--- config.mk ---
export PLATFORM = ihp-sg13g2
export DESIGN_NAME = vga_tile_renderer
export DESIGN_NICKNAME = d
export VERILOG_FILES = /design/src/rtl/vga_tile_renderer.sv
export SDC_FILE = /design/constraint.sdc
export NUM_CORES = 1
export LEC_CHECK = 0
export BUFFER_PORTS_ARGS = -buffer_cell sg13g2_buf_2
export CORE_UTILIZATION = 50
export CTS_BUF_LIST = sg13g2_buf_4 sg13g2_buf_8 sg13g2_buf_16
export DETAILED_ROUTE_END_ITERATION = 6
export GPL_TIMING_DRIVEN = 0
export PLACE_DENSITY = 0.68
export SKIP_CTS_REPAIR_TIMING = 1
export SYNTH_ARGS = -nofsm -noshare
export SYNTH_HDL_FRONTEND = slang
export SYNTH_SLANG_ARGS = --single-unit
--- constraint.sdc ---
create_clock -name clk -period 2.4 [get_ports clk]
set_clock_uncertainty 0.2 [all_clocks]
set_input_delay 0.48 -clock clk [delete_from_list [all_inputs] [get_ports clk]]
set_output_delay 0.48 -clock clk [all_outputs]
set_load 0.05 [all_outputs]
--- src/rtl/vga_tile_renderer.sv ---
// Tile-map pixel stage: 20x15 map of 3-bit colour indices, 3-cycle pipeline to RGB with matched syncs/blank.
// Optional build macro GRID_LINES_EN overlays white grid lines on tile boundaries.
module vga_tile_renderer #(
    parameter int TILE_SHIFT = 5,
    parameter int MAP_W      = 20,
    parameter int MAP_H      = 15
) (
    input  logic       clk,
    input  logic       rst,
    input  logic [9:0] posx,
    input  logic [9:0] posy,
    input  logic       blank_n_in,
    input  logic       h_sync_in,
    input  logic       v_sync_in,
    input  logic       wr_valid,
    input  logic [8:0] wr_addr,
    input  logic [2:0] wr_data,
    output logic       wr_ready,
    output logic       wr_err,
    output logic [7:0] red,
    output logic [7:0] green,
    output logic [7:0] blue,
    output logic       h_sync,
    output logic       v_sync,
    output logic       blank_n,
    output logic [7:0] frame_cnt
);
    localparam int         DEPTH    = MAP_W * MAP_H;
    localparam logic [8:0] LAST_IDX = 9'(DEPTH - 1);

    typedef enum logic {ST_CLEAR, ST_RUN} state_t;

    state_t      r_state;
    logic [8:0]  r_clr_idx;
    logic [8:0]  r_addr;
    logic [2:0]  r_tile;
    logic [2:0]  r_mem [0:DEPTH-1];
    logic [2:0]  r_blank_pipe;
    logic [2:0]  r_hs_pipe;
    logic [2:0]  r_vs_pipe;
    logic [23:0] r_rgb;
    logic        r_wr_err;
    logic        r_vs_prev;
    logic        r_vs_fall;
    logic [7:0]  r_frame_cnt;

    logic        w_clear;
    logic        w_wr_accept;
    logic        w_wr_oob;
    logic        w_mem_we;
    logic [8:0]  w_mem_addr;
    logic [2:0]  w_mem_wdata;
    logic [8:0]  w_tile_x;
    logic [8:0]  w_tile_y;
    logic [23:0] w_pix_rgb;

    function automatic logic [23:0] palette(input logic [2:0] idx);
        logic [23:0] c;
        case (idx)
            3'd0:    c = 24'h000000;
            3'd1:    c = 24'hFF0000;
            3'd2:    c = 24'h00FF00;
            3'd3:    c = 24'h0000FF;
            3'd4:    c = 24'hFFFF00;
            3'd5:    c = 24'h00FFFF;
            3'd6:    c = 24'hFF00FF;
            default: c = 24'hFFFFFF;
        endcase
        return c;
    endfunction

    always_ff @(posedge clk or posedge rst) begin
        if (rst) begin
            r_state   <= ST_CLEAR;
            r_clr_idx <= 9'd0;
        end else begin
            case (r_state)
                ST_CLEAR: begin
                    if (r_clr_idx == LAST_IDX) begin
                        r_state   <= ST_RUN;
                        r_clr_idx <= 9'd0;
                    end else begin
                        r_clr_idx <= r_clr_idx + 9'd1;
                    end
                end
                default: r_state <= ST_RUN;
            endcase
        end
    end

    // Single map port: the clearing sweep or an accepted write wins, otherwise the pixel read.
    assign w_clear     = (r_state == ST_CLEAR);
    assign wr_ready    = (r_state == ST_RUN) & ~blank_n_in;
    assign w_wr_accept = wr_valid & wr_ready;
    assign w_wr_oob    = (wr_addr > LAST_IDX);
    assign w_mem_we    = w_clear | (w_wr_accept & ~w_wr_oob);
    assign w_mem_addr  = w_clear ? r_clr_idx : wr_addr;
    assign w_mem_wdata = w_clear ? 3'd0 : wr_data;

    always_ff @(posedge clk) begin
        if (w_mem_we)
            r_mem[w_mem_addr] <= w_mem_wdata;
        else
            r_tile <= r_mem[r_addr];
    end

    assign w_tile_x = 9'(posx >> TILE_SHIFT);
    assign w_tile_y = 9'(posy >> TILE_SHIFT);

    always_ff @(posedge clk or posedge rst) begin
        if (rst) begin
            r_addr       <= 9'd0;
            r_blank_pipe <= 3'b000;
            r_hs_pipe    <= 3'b000;
            r_vs_pipe    <= 3'b111;
            r_rgb        <= 24'h000000;
        end else begin
            r_addr       <= 9'(w_tile_y * 9'(MAP_W) + w_tile_x);
            r_blank_pipe <= {r_blank_pipe[1:0], blank_n_in};
            r_hs_pipe    <= {r_hs_pipe[1:0], h_sync_in};
            r_vs_pipe    <= {r_vs_pipe[1:0], v_sync_in};
            r_rgb        <= (!w_clear && r_blank_pipe[1]) ? w_pix_rgb : 24'h000000;
        end
    end

`ifdef GRID_LINES_EN
    logic [1:0] r_grid_pipe;

    always_ff @(posedge clk or posedge rst) begin
        if (rst)
            r_grid_pipe <= 2'b00;
        else
            r_grid_pipe <= {r_grid_pipe[0],
                            (posx[TILE_SHIFT-1:0] == '0) || (posy[TILE_SHIFT-1:0] == '0)};
    end

    assign w_pix_rgb = r_grid_pipe[1] ? 24'hFFFFFF : palette(r_tile);
`else
    assign w_pix_rgb = palette(r_tile);
`endif

    // Falling edge of v_sync_in is registered before it bumps the counter.
    always_ff @(posedge clk or posedge rst) begin
        if (rst) begin
            r_wr_err    <= 1'b0;
            r_vs_prev   <= 1'b1;
            r_vs_fall   <= 1'b0;
            r_frame_cnt <= 8'd0;
        end else begin
            if (w_wr_accept && w_wr_oob)
                r_wr_err <= 1'b1;
            r_vs_prev <= v_sync_in;
            r_vs_fall <= r_vs_prev & ~v_sync_in;
            if (r_vs_fall)
                r_frame_cnt <= r_frame_cnt + 8'd1;
        end
    end

    assign wr_err    = r_wr_err;
    assign red       = r_rgb[23:16];
    assign green     = r_rgb[15:8];
    assign blue      = r_rgb[7:0];
    assign h_sync    = r_hs_pipe[2];
    assign v_sync    = r_vs_pipe[2];
    assign blank_n   = r_blank_pipe[2];
    assign frame_cnt = r_frame_cnt;

endmodule
# Word level (Yosys, flattened, before mapping)
# Memories as Yosys holds them, arrays and structs flattened. A register that Yosys moved wholly into a read port is not among the register bits.
# Index checks and enable logic that the tools add are counted.
dict set report word_totals {
  output_inout_bits 37
  ramBits 900
  regBits 63
  in_bits 38
  elab_cells 46
  mem_count 1
}
# memory words width read_ports rd_ports_with_merged_regs wr line
set memory_table {}
lappend memory_table {r_mem 300 3 1 1 1 37} ;# logic [2:0] r_mem [0:DEPTH-1];
dict set report op_classes {
  reduce_logical 4
  multipliers 1
  order_cmp 1
  muxes 9
  n_addsub 3
  n_eq_ne 7
  n_bitwise 9
}
# cell count
set ops {}
lappend ops {{one-hot mux 24 bit (7 select lines)} 1}
lappend ops {{2-to-1 mux 24 bit} 1}
lappend ops {{2-to-1 mux 9 bit} 2}
lappend ops {{adder 9 x 1 -> 9 bit, second input constant} 1}
lappend ops {{adder 9 x 5 -> 9 bit} 1}
lappend ops {{== test 3 bit, second input constant} 3}
lappend ops {{== test 9 bit, second input constant} 1}
lappend ops {{> comparator 9 bit, second input constant} 1}
lappend ops {{adder 8 x 1 -> 8 bit, second input constant} 1}
lappend ops {{multiplier 5 x 3 -> 7 bit, second input constant} 1}
lappend ops {{== test 3 x 2 -> 1 bit, second input constant} 2}
lappend ops {{bitwise AND 1 bit} 4}
lappend ops {{2-to-1 mux 1 bit} 4}
lappend ops {{inverter 1 bit} 4}
lappend ops {{== test 3 x 1 -> 1 bit, second input constant} 1}
lappend ops {{logical NOT 3 bit} 1}
lappend ops {{2-to-1 mux 3 bit} 1}
lappend ops {{logical AND 1 bit} 2}
lappend ops {{logical NOT 1 bit} 1}
lappend ops {{bitwise OR 1 bit} 1}

# Depth between registers and ports, before layout
# Gate-level depths: netlist of run 1.
dict set report logic_depth {
  depth_word 7
  mapped_depth 13
}

# Least setup slack after synthesis of run 1
# Ideal clock, no wire load.
dict set report synth_path {
  path_type {input-to-reg}
  startpoint {input port blank_n_in}
  endpoint {memory r_mem[247][0]}
  stages 11
  setup_slack_ns 0.474
  required_time_ns 2.078
  arrival_ns 1.603
  path_cell_list {nor2b_2 nand2_1 a21oi_2 nand2b_1 buf_8 buf_8 nand2b_1 buf_8 buf_16 nor2_2 mux2_1}
}
dict set report synth_between {
  elab_chain_cells 7
}
# item line
set synth_rtl {}
lappend synth_rtl {{start: declaration} 12} ;# input logic blank_n_in,
lappend synth_rtl {{inverter 1 bit} 93} ;# assign wr_ready = (r_state == ST_RUN) & ~blank_n_in;
lappend synth_rtl {{bitwise AND 1 bit} 93}
lappend synth_rtl {{bitwise AND 1 bit} 94} ;# assign w_wr_accept = wr_valid & wr_ready;
lappend synth_rtl {{bitwise AND 1 bit} 96} ;# assign w_mem_we = w_clear | (w_wr_accept & ~w_wr_oob);
lappend synth_rtl {{bitwise OR 1 bit} 96}
lappend synth_rtl {{2-to-1 mux 1 bit} 101} ;# if (w_mem_we)
lappend synth_rtl {{2-to-1 mux 1 bit (not written as such)} 102} ;# r_mem[w_mem_addr] <= w_mem_wdata;
lappend synth_rtl {{end: declaration} 37}
# No other way between the ends.

==> impl_metrics.tcl, run 1 <==
set metrics [dict create \
    outcome "finished, violations left" \
    violations "hold timing, fanout limit" \
    path_depth 12 \
    worstHoldStart "r_vs_pipe[1]" \
    multi_input_area_um2 34000 \
    pin_count 75 \
    post-place-ws_ns -1.72 \
    slowest_stage "mux4_1" \
    mostFrequentLayoutCells "943 x mux2_1, 941 x dfrbpq_1, 903 x tiehi" \
    cts_tree "done" \
    maxCapViolCount 0 \
    final_hold_viol_count 2 \
    yosysUniqueCellTypes 38 \
    required_ns 2.49 \
    row_count 108 \
    clock_sinks 944 \
    synth_comb_area_leader "multiplexers" \
    taps 0 \
    hpwlAfterDp_mm 182 \
    final_common_cell "mux2_1" \
    clockPowerShare_pct 39.6 \
    crit_chain "buf_8 > buf_2 > buf_8 > buf_2 > mux4_1 > mux2_1 > nand2_1 > nand4_1 > nor3_1 > a221oi_1 > a221oi_1 > o21ai_1" \
    fin_area_um2 105000 \
    yosys.area_share.simple_pct 7.09 \
    drv_fanout 1 \
    numCtsBuffers 167 \
    grt_max_degree 17 \
    p_comb_share_pct 7.3 \
    synth_area_per_cell_um2 26.0 \
    yosysWarnings 1 \
    p_sw_share_pct 17.0 \
    routed_wl_mm 236 \
    antenna_found_initial 3 \
    seq_area_um2 46300 \
    p_switching_w 0.00685 \
    syn_inst 3287 \
    cts_max_path_buffers 4 \
    r2r-end "r_tile[1]" \
    critPathKind "reg -> reg" \
    cts-root-buf "buf_16" \
    synth.area.top_cells "dfrbpq_1 54%, mux2_1 20%, mux4_1 10%" \
    initialDrtViolationCount 2384 \
    relSlewSlack_pct 81.3 \
    synth_largest_area_cell "dfrbpq_1" \
    wl_per_cell_um 50.3 \
    cell_internal_pwr_w 0.0335 \
    power.density_nw_per_um2 384 \
    min_period_ns 2.35 \
    cp-start-kind "flop" \
    clock_latency_ns 0.41 \
    start_util_pct 50.7 \
    synth_mux_area_share_pct 30.4 \
    ys_seq_area_share_pct 54.2 \
    slowest_delay_ns 0.32 \
    die_w_um 448 \
    portBuffers 55 \
    worst_pin_slew_ns 0.470 \
    drc_errors 0 \
    hp-class "reg -> reg" \
    viasPerCell 6.56 \
    worst_ep_arrival_time_ns 2.44 \
    fin_util_pct 62.3 \
    tns_ns 0 \
    synthXorXnorAreaFrac_pct 0.425 \
    drt.antenna.violating_nets 0 \
    ys_seq_elements 944 \
    post_dp_cell_area_um2 94000 \
    min_path_cells 0 \
    fmax_mhz 426 \
    p_leak_nw 4800 \
    worstHoldEndpoint "r_vs_pipe[2]" \
    grt_pass1_wl_mm 312 \
    drtPass1Iterations 5 \
    finalWorstSetupSlack_ns 0.0503 \
    via_count 30900 \
    grt_setup_unrepaired "yes" \
    netlist_area_um2 85400 \
    r2r_start "r_addr[2]" \
    dieArea_um2 201000 \
    pwr-share-seq_pct 53.1 \
    reg2reg_depth 12 \
    floorplan.core_area_um2 169000 \
    track_usage_pct 14.8 \
    gp_congestion 0.488 \
    area_delta_synth_final_pct 23.0 \
    cp_top_family "buffers and inverters" \
    clkSlewWorstSetupHoldPaths_ns 0.03 \
    peakVddDrop_v 0.00530 \
    period_share_pct 97.9 \
    r2r_setup_slack_ns 0.05 \
    die_h_um 448 \
    first_global_vias 31100 \
    fin_nets 4732 \
    htreeDepth 5 \
    crit_start "r_addr[2]" \
    yosys.area.top_type_share_pct 54.2 \
    drv_slew 0 \
    synth_compound_area_share_pct 1.78 \
    crit_path_max_fanout 8 \
    critPathBufInv 4 \
    fill_cells 7744 \
    post_route_cells_drive_above_1_share_pct 18.9 \
    hold_slack_ns -0.00848 \
    dp.cells 4462 \
    final_cell_count_no_fill 4703 \
    setup_viol 0 \
    critPathCaptureType "flop" \
    gr-total-overflow 0 \
]
power groups by stage:
| stage | logic, W | registers (W) | clock network, W |
|---|---|---|---|
| CTS | 0.00260 | 0.0214 | 0.0159 |
| floorplan | 0.00150 | 0.0217 | 0 |
| detailed placement | 0.00260 | 0.0216 | 0 |
| finish | 0.00294 | 0.0214 | 0.0160 |
| global placement | 0.00235 | 0.0216 | 0 |
| global route | 0.00303 | 0.0214 | 0.0165 |
stage by stage:
step                hold slack [ns]  total power [W]
global route               -0.00717           0.0409
floorplan                   -0.0164           0.0232
CTS                          -0.135           0.0399
global placement            -0.0153           0.0239
detailed placement          -0.0138           0.0242
finish                     -0.00848           0.0404
flip-flops by register name, indices dropped and copies added (netlist names):
name,flops
r_mem,900
r_addr,9
r_clr_idx,9
frame_cnt,8
r_blank_pipe,3
r_hs_pipe,3
r_rgb,3
r_tile,3
r_vs_pipe,3
r_state,1
r_vs_fall,1
wr_err,1
routing by layer:
layer	GRT usage (%)	vias up	wire, um
Metal4	1.51	52	12000
Metal5	0.256	-	1450
Metal3	25.3	1062	110000
Metal2	33.0	15000	112000
Metal1	-	14700	-
cells in the mapped netlist, drive strengths merged:
| cell | count |
|---|---|
| nand3b | 2 |
| xnor2 | 18 |
| nand3 | 33 |
| and4 | 2 |
| xor2 | 7 |
| nand2b | 86 |
| nor3 | 14 |
| tiehi | 1 |
| or2 | 28 |
| a221oi | 10 |
| or3 | 3 |
| mux2 | 943 |
| nand2 | 95 |
| mux4 | 233 |
| buf | 354 |
| a22oi | 29 |
| nand4 | 13 |
| or4 | 1 |
| nor2b | 27 |
| nor4 | 4 |
| inv | 25 |
| a21oi | 40 |
| a21o | 6 |
| and2 | 20 |
| o21ai | 67 |
| nor2 | 282 |
| dfrbpq | 944 |
cells by family (layout without fill, tap and decap cells):
kind of cell,count (synthesis),in the layout
other,1,904
buffers and inverters,379,892
AND/OR/NAND/NOR,610,610
XOR/XNOR,25,25
multiplexers,1176,1176
flip-flops,944,944
AO/OA/AOI/OAI,152,152
worst max-delay path by stage:
stage                     slack [ns]            end
after detailed placement       -1.72      r_tile[1]
final                           0.05      r_tile[1]
after floorplan                 0.47  r_mem[247][0]
after global placement         -0.14      r_tile[2]
after global routing           -0.05      r_tile[1]
after CTS                      -1.77      r_tile[1]
cell type report:
type	count	share of cell area (%)
Antenna cell	1	0.00518
Buffer	350	5.43
Clock buffer	177	7.65
Inverter	25	0.142
Multi-Input combinational cell	1963	32.4
Sequential cell	944	44.0
Tie cell	903	6.24
Timing Repair Buffer	340	4.10
No activity file was read; power rests on OpenSTA's default activity.
==> inputs of run 2 (changes only) <==
Settings changed: BUFFER_PORTS_ARGS -buffer_cell sg13g2_buf_2 to default, CTS_CLUSTER_SIZE from default to 7, DONT_BUFFER_PORTS from default to 1.
==> run 2 against run 1 <==
Effect of this change: the run ends with fanout limit, setup timing unresolved; flip-flop and latch count unchanged; final area up 0.24%; core utilization up 0.15 points; sequential power about the same; critical path type is now in -> reg; largest cell class unchanged.
==> impl_metrics.tcl, run 2 (synthesis results as in run 1) <==
set metrics [dict create \
    wl_per_cell_um 50.2 \
    slowest_stage "dlygate4sd3_1" \
    fmax_mhz 409 \
    maxCapViolCount 0 \
    die_w_um 448 \
    post_dp_cell_area_um2 93500 \
    initialDrtViolationCount 2394 \
    critPathCaptureType "flop" \
    setup_viol 97 \
    p_sw_share_pct 16.9 \
    htreeDepth 5 \
    cp-start-kind "input pin" \
    drc_errors 0 \
    fin_util_pct 62.5 \
    drv_slew 0 \
    start_util_pct 50.7 \
    fill_cells 7566 \
    first_global_vias 31000 \
    hp-class "reg -> reg" \
    via_count 30800 \
    final_hold_viol_count 0 \
    min_period_ns 2.44 \
    pin_count 75 \
    period_share_pct 102 \
    taps 0 \
    gr-total-overflow 0 \
    mostFrequentLayoutCells "943 x mux2_1, 942 x dfrbpq_1, 903 x tiehi" \
    r2r_setup_slack_ns 0.06 \
    worst_pin_slew_ns 0.513 \
    clockPowerShare_pct 41.1 \
    final_cell_count_no_fill 4679 \
    cts_max_path_buffers 4 \
    cts_tree "done" \
    clock_sinks 944 \
    drv_fanout 2 \
    die_h_um 448 \
    dp.cells 4408 \
    fin_area_um2 105000 \
    fin_nets 4710 \
    routed_wl_mm 235 \
    crit_start "blank_n_in" \
    clkSlewWorstSetupHoldPaths_ns 0.02 \
    grt_setup_unrepaired "yes" \
    use_metal2_pct 33.2 \
    p_switching_w 0.00696 \
    finalWorstSetupSlack_ns -0.0420 \
    viasPerCell 6.57 \
    crit_chain "dlygate4sd3_1 > nor2b_2 > nand2_2 > a21oi_2 > nand2b_1 > buf_8 > buf_16 > buf_4 > nand2b_1 > buf_4 > buf_16 > buf_1 > nor2_2 > mux2_1" \
    outcome "finished, violations left" \
    slowest_delay_ns 0.38 \
    max_flop_register "r_mem" \
    critPathKind "in -> reg" \
    final_common_cell "mux2_1" \
    reg2reg_depth 10 \
    cp-endpoint "r_mem[121][2]" \
    row_count 108 \
    p_leak_nw 4820 \
    top_regs "r_mem x900, r_addr x9, r_clr_idx x9" \
    cts-root-buf "buf_16" \
    cell_internal_pwr_w 0.0343 \
    r2r_start "r_state" \
    grt_pass1_wl_mm 311 \
    area_delta_synth_final_pct 23.3 \
    relSlewSlack_pct 79.5 \
    use_metal3_pct 25.2 \
    grt_max_degree 17 \
    violations "fanout limit, setup timing" \
    power.density_nw_per_um2 392 \
    hpwlAfterDp_mm 180 \
    grt.busiest_layer "Metal2" \
    numCtsBuffers 184 \
    floorplan.core_area_um2 169000 \
    worst_ep_arrival_time_ns 2.53 \
    drt.antenna.violating_nets 0 \
    largest_reg_flops 900 \
    grtUsagemetal4_pct 1.01 \
    pwr-share-seq_pct 52.2 \
    r2r-end "r_mem[104][0]" \
    portBuffers 0 \
    tns_ns -1.36 \
    antenna_found_initial 3 \
    track_usage_pct 14.7 \
    clock_latency_ns 0.42 \
    p_comb_share_pct 6.7 \
    required_ns 2.49 \
    dieArea_um2 201000 \
    drtPass1Iterations 5 \
    peakVddDrop_v 0.00736 \
    post_route_cells_drive_above_1_share_pct 18.1 \
    crit_path_max_fanout 8 \
    worstHoldStart "r_blank_pipe[1]" \
    gp_congestion 0.509 \
]
run 2: cell types whose count changed in the layout (fill, tap and decap cells not counted), sizes merged:
cell	delta
dlygate4sd3	+2
inv	+1
buf	-27
run 2: through the flow:
step	hold slack, ns	total power, W	worst slack (ns)
after floorplan	-0.0164	0.0232	0.474
after global placement	-0.0155	0.0239	-0.0547
after detailed placement	-0.0158	0.0241	-1.82
after CTS	-0.213	0.0408	-1.85
after global routing	0.00987	0.0418	-0.0454
final	0.00340	0.0413	-0.0420
run 2: worst min-delay path by stage:
stage                                  to  slack, ns  depth (start not counted)
after CTS                       r_addr[1]      -0.21                          0
final                     r_blank_pipe[2]      0.003                          0
after global placement       r_hs_pipe[1]      -0.02                          0
after global routing            r_addr[3]       0.01                          3
after floorplan           r_blank_pipe[1]      -0.02                          0
after detailed placement  r_blank_pipe[1]      -0.02                          0
run 2: power by group through the flow:
stage	clock network (W)	logic, W	registers [W]
6_report	0.0170	0.00277	0.0215
3_3_place_gp	0	0.00220	0.0217
4_1_cts	0.0169	0.00244	0.0215
5_1_grt	0.0175	0.00284	0.0215
2_1_floorplan	0	0.00150	0.0217
3_5_place_dp	0	0.00243	0.0217
run 2: cell type report:
class,count,area (um2),area share (%)
inverters,25,149,0.141
plain buffers,352,5750,5.46
clock inverters,1,5.44,0.00517
tie cells,903,6550,6.23
multi-input cells,1963,34000,32.3
clock buffers,191,8660,8.23
diodes,1,5.44,0.00517
repair buffers,299,3880,3.69
flip-flops and latches,944,46200,43.9
run 2: critical path: cells and delay by family:
family | cells | cell delay [ns]
AOI/OAI and AO/OA | 1 | 0.09
and+or+nand+nor | 5 | 0.70
muxes | 1 | 0.20
buffers and inverters | 7 | 1.04
run 2: routing by layer:
| metal | part of all wire, % | wire (um) |
|---|---|---|
| Metal5 | 0.23 | 547 |
| Metal4 | 5.0 | 11700 |
| Metal3 | 47 | 111000 |
| Metal2 | 48 | 112000 |
